===== config.mk =====
export PLATFORM = ihp-sg13g2
export DESIGN_NAME = muldiv_sequencer_flat
export DESIGN_NICKNAME = d
export VERILOG_FILES = /design/src/rtl/muldiv_pkg.sv /design/src/rtl/muldiv_sequencer_if.sv /design/src/rtl/muldiv_step.sv /design/src/rtl/muldiv_sequencer.sv /design/src/flat_wrapper.sv
export SDC_FILE = /design/constraint.sdc
export NUM_CORES = 1
export LEC_CHECK = 0
export ABC_AREA = 1
export BUFFER_PORTS_ARGS = -buffer_cell sg13g2_buf_2
export CORE_MARGIN = 22
export CORE_UTILIZATION = 40
export CTS_CLUSTER_DIAMETER = 30
export DETAILED_ROUTE_END_ITERATION = 10
export PLACE_DENSITY = 0.69
export SLEW_MARGIN = 20
export SYNTH_ARGS = -nofsm -noshare
export SYNTH_HDL_FRONTEND = slang
export SYNTH_SLANG_ARGS = --single-unit

===== constraint.sdc =====
create_clock -name clk -period 4.05 [get_ports clk]
set_clock_uncertainty 0.05 [all_clocks]
set_input_delay 1.0125 -clock clk [delete_from_list [all_inputs] [get_ports clk]]
set_output_delay 1.0125 -clock clk [all_outputs]
set_load 0.01 [all_outputs]

===== src/rtl/muldiv_pkg.sv =====
// muldiv_pkg: opcodes and FSM encoding shared by the multiply/divide sequencer
// and the ALU control decode.
package muldiv_pkg;

    localparam logic [2:0] OP_MUL = 3'b001;
    localparam logic [2:0] OP_DIV = 3'b010;

    typedef enum logic [1:0] {
        S_IDLE,
        S_RUN,
        S_DONE
    } state_t;

    function automatic logic valid_op(input logic [2:0] op);
        return op == OP_MUL || op == OP_DIV;
    endfunction

endpackage


===== src/rtl/muldiv_sequencer_if.sv =====
// muldiv_sequencer_if: request/result bundle between the execute stage (master)
// and the multiply/divide sequencer (slave).
interface muldiv_sequencer_if #(parameter int WIDTH = 32);

    logic             start;
    logic [2:0]       op;
    logic [WIDTH-1:0] src_a;
    logic [WIDTH-1:0] src_b;
    logic             flush;
    logic             ready;
    logic             busy;
    logic             done;
    logic [WIDTH-1:0] hi;
    logic [WIDTH-1:0] lo;
    logic             div_zero;

    modport master (
        output start, op, src_a, src_b, flush,
        input  ready, busy, done, hi, lo, div_zero
    );

    modport slave (
        input  start, op, src_a, src_b, flush,
        output ready, busy, done, hi, lo, div_zero
    );

endinterface


===== src/rtl/muldiv_step.sv =====
// muldiv_step: one combinational iteration of shift-add multiply or restoring
// divide; {rem, quo} is the MUL accumulator {hi, lo} or the DIV {remainder, quotient}.
module muldiv_step
    import muldiv_pkg::*;
#(
    parameter int WIDTH = 32
) (
    input  logic [2:0]       op,
    input  logic [WIDTH-1:0] rem_i,
    input  logic [WIDTH-1:0] quo_i,
    input  logic [WIDTH-1:0] opb_i,
    output logic [WIDTH-1:0] rem_o,
    output logic [WIDTH-1:0] quo_o
);

    logic [WIDTH:0] sum;
    logic [WIDTH:0] rem_s;
    logic           ge;

    always_comb begin
        sum   = {1'b0, rem_i} + (quo_i[0] ? {1'b0, opb_i} : '0);
        rem_s = {rem_i, quo_i[WIDTH-1]};
        ge    = rem_s >= {1'b0, opb_i};
        // a kept remainder is always below the divisor, so WIDTH bits hold it
        rem_o = op == OP_DIV ? (ge ? WIDTH'(rem_s - {1'b0, opb_i}) : rem_s[WIDTH-1:0])
                             : sum[WIDTH:1];
        quo_o = op == OP_DIV ? {quo_i[WIDTH-2:0], ge} : {sum[0], quo_i[WIDTH-1:1]};
    end

endmodule


===== src/rtl/muldiv_sequencer.sv =====
// muldiv_sequencer: multi-cycle unsigned MUL/DIV controller, one bit per cycle,
// with stall (busy), one-cycle done pulse and held hi/lo/div_zero results.
module muldiv_sequencer
    import muldiv_pkg::*;
#(
    parameter int WIDTH = 32
) (
    input logic               clk,
    input logic               rst_n,
    muldiv_sequencer_if.slave bus
);

    localparam int CW = $clog2(WIDTH + 1);

    state_t           state_q, state_d;
    logic [CW-1:0]    cnt_q, cnt_d;
    logic [2:0]       op_q, op_d;
    logic [WIDTH-1:0] opb_q, opb_d;
    logic [WIDTH-1:0] rem_q, rem_d;
    logic [WIDTH-1:0] quo_q, quo_d;
    logic [WIDTH-1:0] hi_q, hi_d;
    logic [WIDTH-1:0] lo_q, lo_d;
    logic             dz_q, dz_d;
    logic             busy_q, busy_d;
    logic             done_q, done_d;
    logic [WIDTH-1:0] rem_n, quo_n;
    logic             accept;

    muldiv_step #(.WIDTH(WIDTH)) u_step (
        .op    (op_q),
        .rem_i (rem_q),
        .quo_i (quo_q),
        .opb_i (opb_q),
        .rem_o (rem_n),
        .quo_o (quo_n)
    );

    always_comb begin
        state_d = state_q;
        cnt_d   = cnt_q;
        op_d    = op_q;
        opb_d   = opb_q;
        rem_d   = rem_q;
        quo_d   = quo_q;
        hi_d    = hi_q;
        lo_d    = lo_q;
        dz_d    = dz_q;
        accept  = bus.start && valid_op(bus.op) && !bus.flush;
        if (state_q == S_RUN) begin
            if (bus.flush) begin
                state_d = S_IDLE;
                cnt_d   = '0;
            end else begin
                rem_d = rem_n;
                quo_d = quo_n;
                cnt_d = cnt_q - CW'(1);
                if (cnt_q == CW'(1)) begin
                    state_d = S_DONE;
                    hi_d    = rem_n;
                    lo_d    = quo_n;
                    dz_d    = 1'b0;
                end
            end
        end else if (accept) begin
            op_d    = bus.op;
            opb_d   = bus.src_b;
            rem_d   = '0;
            quo_d   = bus.src_a;
            cnt_d   = CW'(WIDTH);
            state_d = S_RUN;
            // divide by zero never iterates: results are fixed at accept
            if (bus.op == OP_DIV && bus.src_b == '0) begin
                state_d = S_DONE;
                cnt_d   = '0;
                hi_d    = bus.src_a;
                lo_d    = '1;
                dz_d    = 1'b1;
            end
        end else begin
            state_d = S_IDLE;
        end
        busy_d = state_d == S_RUN;
        done_d = state_d == S_DONE;
    end

    always_ff @(posedge clk or negedge rst_n) begin
        if (!rst_n) begin
            state_q <= S_IDLE;
            cnt_q   <= '0;
            op_q    <= '0;
            opb_q   <= '0;
            rem_q   <= '0;
            quo_q   <= '0;
            hi_q    <= '0;
            lo_q    <= '0;
            dz_q    <= 1'b0;
            busy_q  <= 1'b0;
            done_q  <= 1'b0;
        end else begin
            state_q <= state_d;
            cnt_q   <= cnt_d;
            op_q    <= op_d;
            opb_q   <= opb_d;
            rem_q   <= rem_d;
            quo_q   <= quo_d;
            hi_q    <= hi_d;
            lo_q    <= lo_d;
            dz_q    <= dz_d;
            busy_q  <= busy_d;
            done_q  <= done_d;
        end
    end

    assign bus.ready    = ~busy_q;
    assign bus.busy     = busy_q;
    assign bus.done     = done_q;
    assign bus.hi       = hi_q;
    assign bus.lo       = lo_q;
    assign bus.div_zero = dz_q;

endmodule


===== src/flat_wrapper.sv =====
// flat-port wrapper written by rule: the top's interface ports become plain ports
module muldiv_sequencer_flat import muldiv_pkg::*;
#(
    parameter int WIDTH = 32
)
  (clk, rst_n, bus_start, bus_op, bus_src_a, bus_src_b, bus_flush, bus_ready, bus_busy, bus_done, bus_hi, bus_lo, bus_div_zero);
  muldiv_sequencer_if #(.WIDTH(WIDTH)) bus_i ();
  input logic clk;
  input logic rst_n;
  input wire logic [$bits(bus_i.start)-1:0] bus_start;
  input wire logic [$bits(bus_i.op)-1:0] bus_op;
  input wire logic [$bits(bus_i.src_a)-1:0] bus_src_a;
  input wire logic [$bits(bus_i.src_b)-1:0] bus_src_b;
  input wire logic [$bits(bus_i.flush)-1:0] bus_flush;
  output wire logic [$bits(bus_i.ready)-1:0] bus_ready;
  output wire logic [$bits(bus_i.busy)-1:0] bus_busy;
  output wire logic [$bits(bus_i.done)-1:0] bus_done;
  output wire logic [$bits(bus_i.hi)-1:0] bus_hi;
  output wire logic [$bits(bus_i.lo)-1:0] bus_lo;
  output wire logic [$bits(bus_i.div_zero)-1:0] bus_div_zero;
  assign bus_i.start = bus_start;
  assign bus_i.op = bus_op;
  assign bus_i.src_a = bus_src_a;
  assign bus_i.src_b = bus_src_b;
  assign bus_i.flush = bus_flush;
  assign bus_ready = bus_i.ready;
  assign bus_busy = bus_i.busy;
  assign bus_done = bus_i.done;
  assign bus_hi = bus_i.hi;
  assign bus_lo = bus_i.lo;
  assign bus_div_zero = bus_i.div_zero;
  muldiv_sequencer #(.WIDTH(WIDTH)) u_core (.clk(clk), .rst_n(rst_n), .bus(bus_i));
endmodule

==> results.txt <==
The flow ran to the end, but the final reports show violations. The checks that failed: fanout limit. Input and output buffers added on the ports amount to 138.

The category of cells accounting for the largest share of critical-path delay is simple AND/OR/NAND/NOR gates. The first global-routing pass estimated 72.6 mm of wire. The total of hold buffers inserted after clock tree synthesis came out at 0. The share of synthesized area in the top cell type comes to 0.410.

The pre-CTS worst setup slack is 0.424 ns. The biggest cell delay along the critical path came out at 0.22 ns. The number of warnings printed during yosys synthesis is 1. The fraction of layout instances using a drive strength above 1 came out at 0.164. The worst hold margin came out at 0.229 ns.

The critical register-to-register path startpoint is u_core.opb_q[2]$_DFFE_PN0P_. Internal power comes to 5.32 mW. The fraction of power spent switching nets is 0.318. The worst setup path startpoint is u_core.opb_q[2]$_DFFE_PN0P_. The endpoint arrival time on the critical path came out at 3.84 ns.

The peak fanout along the critical path is 8. The critical path ends at u_core.bus.hi[8]$_DFFE_PN0P_. TritonCTS built the clock tree. In this run the horizontal extent of the chip is 271 µm. The clock period minus final worst setup slack came out at 3.65 ns. The combinational share of power came out at 0.343.

The clock power share came out at 0.225. Sorting the synthesized cells by area gives the leading types as sg13g2_dfrbpq_1, sg13g2_a21oi_1, sg13g2_o21ai_1, sg13g2_nand2_1, sg13g2_nor2_1. The part of the Yosys area used for sequential elements came out at 0.410. Counting stages on the worst path, the most repeated cell is sg13g2_nand2_2. The total track usage came out at 0.0855. Among all flip-flop cells after synthesis, the most frequent one is sg13g2_dfrbpq_1. The pin count of the biggest net entering global routing came out at 17. Synthesis inferred 172 register bits. The remaining design rule violation count is 0. The count of max-cap constraint violations came out at 0. The remaining global-route overflow came out at 0. The synthesized netlist net count is 1573. The placer's final routability congestion estimate came out at approximately 0.52.

The floorplan step defined a die boundary enclosing 0.0733 mm². The maximum root-to-sink buffer count came out at 3. At the pin with the least slew margin, the transition time is 0.688 ns.

The total wire length after detailed routing is 48.0 mm. The cell accounting for the most synthesized area is sg13g2_dfrbpq_1. CTS placed an instance of sg13g2_buf_8 at the clock tree root.

The initial antenna violation count is 0. The critical path crosses 37 cells after its start point. The H-tree was split into 5 levels. The post-synthesis area per instance came out at 13.7 µm².

The via count of the first global-routing pass is 10804. The tightest min-delay check is of the reg2reg type. The routed layout has 10953 vias.

The detail route stage leaves a number of antenna-violating nets equal to 0. The final setup TNS is 0 ns. On the critical path, the stage with the largest delay is an instance of sg13g2_dfrbpq_1.

The cell area power density came out at 334 mW/mm². The height of the die came out at 271 µm. The row count came out at 59. The number of hold violations in the final report is 0. The worst vdd rail ir drop came out at roughly 0.010 V. The worst-case headroom to the max-slew limit is 0.726. The number of DRC markers after the initial detailed-route iteration came out at 556. The area of the core is ~0.051 mm². The final critical-path share of the clock period came out at 0.900. Setup repair after global routing left no endpoint under its margin. The worst endpoint required time is 4.24 ns. The setup slack of the worst register-to-register path is between 0.4 and 0.5 ns. Synthesis produced a netlist whose cell count is around 1500. For this configuration, the core starts out at a cell density of 0.407. The number of search-and-repair iterations in the first detailed-routing pass came out at 4.

The number of I/O pins is between 100 and 150. The max-fanout violation count came out at 1. The final non-filler cell total is 1761. Setup slack on the critical path of the routed design comes to 0.404 ns. Static timing analysis puts the maximum clock frequency at 274 MHz. The count of final setup violators is 0. In this run the static leakage power is 1810 nW. Dividing the detail-routed via count by the number of cells gives between 6 and 7. TritonCTS created 49 clock buffers. The fraction of power consumed by sequential logic came out at 0.432. After synthesis the cells add up to 0.0206 mm². The synthesis-to-layout area growth is 13.5%. The well-tap cell count is 0.

The final layout contains 1822 nets. In this run the critical register-to-register path is captured at u_core.bus.hi[8]$_DFFE_PN0P_. The beginning of the worst hold path is u_core.op_q[2]$_DFFE_PN0P_. The total count of max-transition violations in the final report came out at 0. The number of different library cells in the post-synthesis netlist is 37. The endpoint kind of the worst setup timing path is a flop. The half-perimeter wire length after placement came out at 39.6 mm. The power spent charging and discharging nets is 2.48 mW.

The number of diodes added for antenna fixing came out at 0. The total instance count after detailed placement is 1700. The register clock-pin slew on the reported worst setup and hold paths is around 0.03 ns. The number of buffers and inverters on the critical path is 2. The number of cells traversed by the worst register-to-register path came out at 37. The source-to-sink clock delay at the later pin of the worst-skew pair came out at ~0.38 ns. CTS saw 172 sinks. Measured on the finished design, the core utilization comes to 0.462.

The wire length per cell came out at 27.2 µm. STA classifies the critical path startpoint as a flop. The worst setup path category is reg2reg.
placed cells by master (no fill, tap or decap), types with 5 or more instances in the layout:
cell type	n
sg13g2_xnor2_1	30
sg13g2_nor3_1	29
sg13g2_inv_1	164
sg13g2_o21ai_1	180
sg13g2_nor2_1	142
sg13g2_nand2_2	57
sg13g2_a22oi_1	46
sg13g2_nand2_1	165
sg13g2_nor2b_1	45
sg13g2_buf_16	16
sg13g2_xor2_1	7
sg13g2_inv_2	17
sg13g2_nand3_1	77
sg13g2_mux2_1	28
sg13g2_buf_1	125
sg13g2_dfrbpq_1	172
sg13g2_nand2b_1	51
sg13g2_buf_2	142
sg13g2_a21oi_1	185
sg13g2_buf_8	36
sg13g2_a21oi_2	6
sg13g2_and2_1	5
sg13g2_nor4_1	10
per-layer routing:
layer	wire length, µm	vias up	global-route usage
Metal5	0	-	0
Metal4	1960	0	0.00178
Metal3	21700	310	0.138
Metal2	24300	4998	0.209
Metal1	-	5645	-
state kept, by name (all words and copies together), names as in the netlist:
name / count
u_core.bus.div_zero: 1
u_core.bus.done: 1
u_core.bus.hi: 32
u_core.bus.lo: 32
u_core.cnt_q: 6
u_core.op_q: 3
u_core.opb_q: 32
u_core.quo_q: 32
u_core.rem_q: 32
u_core.state_q: 1
final cells by class:
class / count / area (µm²)
Inverter: 172 / 1010
Multi-Input combinational cell: 1084 / 10000
Timing Repair Buffer: 272 / 2300
Fill cell: 3130 / 27200
Clock inverter: 12 / 65.3
Clock buffer: 49 / 1500
Sequential cell: 172 / 8430
power groups by stage:
stage / sequential (mW) / clock, mW / combinational, mW
2_1_floorplan: 3.34 / 0 / 1.99
3_3_place_gp: 3.39 / 0 / 2.62
3_5_place_dp: 3.39 / 0 / 2.65
4_1_cts: 3.38 / 1.76 / 2.66
5_1_grt: 3.43 / 1.84 / 2.98
6_report: 3.37 / 1.75 / 2.68
logic make-up (layout without fill, tap and decap cells):
logic type,count (synthesis),after routing,share of synthesized area
xor+xnor,37,37,0.0261
simple gates,599,599,0.246
mux,28,28,0.0247
compound gates,420,420,0.192
flops,172,172,0.410
buf+inv,246,505,0.102
worst min-delay path by stage:
stage / end / slack [ns] / depth (start not counted)
2_1_floorplan: u_core.op_q[2]$_DFFE_PN0P_ / 0.21 / 1
3_3_place_gp: u_core.op_q[2]$_DFFE_PN0P_ / 0.22 / 1
3_5_place_dp: u_core.op_q[2]$_DFFE_PN0P_ / 0.22 / 1
4_1_cts: u_core.op_q[2]$_DFFE_PN0P_ / 0.23 / 1
5_1_grt: u_core.op_q[2]$_DFFE_PN0P_ / 0.24 / 1
6_report: u_core.op_q[2]$_DFFE_PN0P_ / 0.23 / 1
cell usage after synthesis, drive strengths merged, types with 2 or more instances:
cell    count
nor2b      48
a22oi      46
nor4       10
a21oi     191
nand3b      2
nand2     222
nand2b     52
xor2        7
inv       172
nor2      146
and3        2
a21o        2
buf        74
mux2       28
and2        5
xnor2      30
o21ai     180
nor3       30
nand4       4
nand3      77
dfrbpq    172
worst reg2reg max path, delay by kind of cell (launching register included):
kind / cells / stage delay [ns]
buffers and inverters: 2 / 0.34
DFF: 1 / 0.22
xor gates and xnor gates: 1 / 0.14
and+or+nand+nor: 31 / 2.53
AOI/OAI and AO/OA: 3 / 0.24
stage by stage:
step	area (µm²)	total power, mW
floorplan	20600	5.34
global placement	21800	6.00
detailed placement	21800	6.04
CTS	23300	7.80
global route	23300	8.25
finish	23300	7.80
timing repair:
| action | 4_1_cts | 5_1_grt |
|---|---|---|
| setup endpoints to repair | 0 | 8 |
| gates resized for setup | 0 | 2 |
| setup buffers | 0 | 0 |
Power figures use the tool's default switching activity.
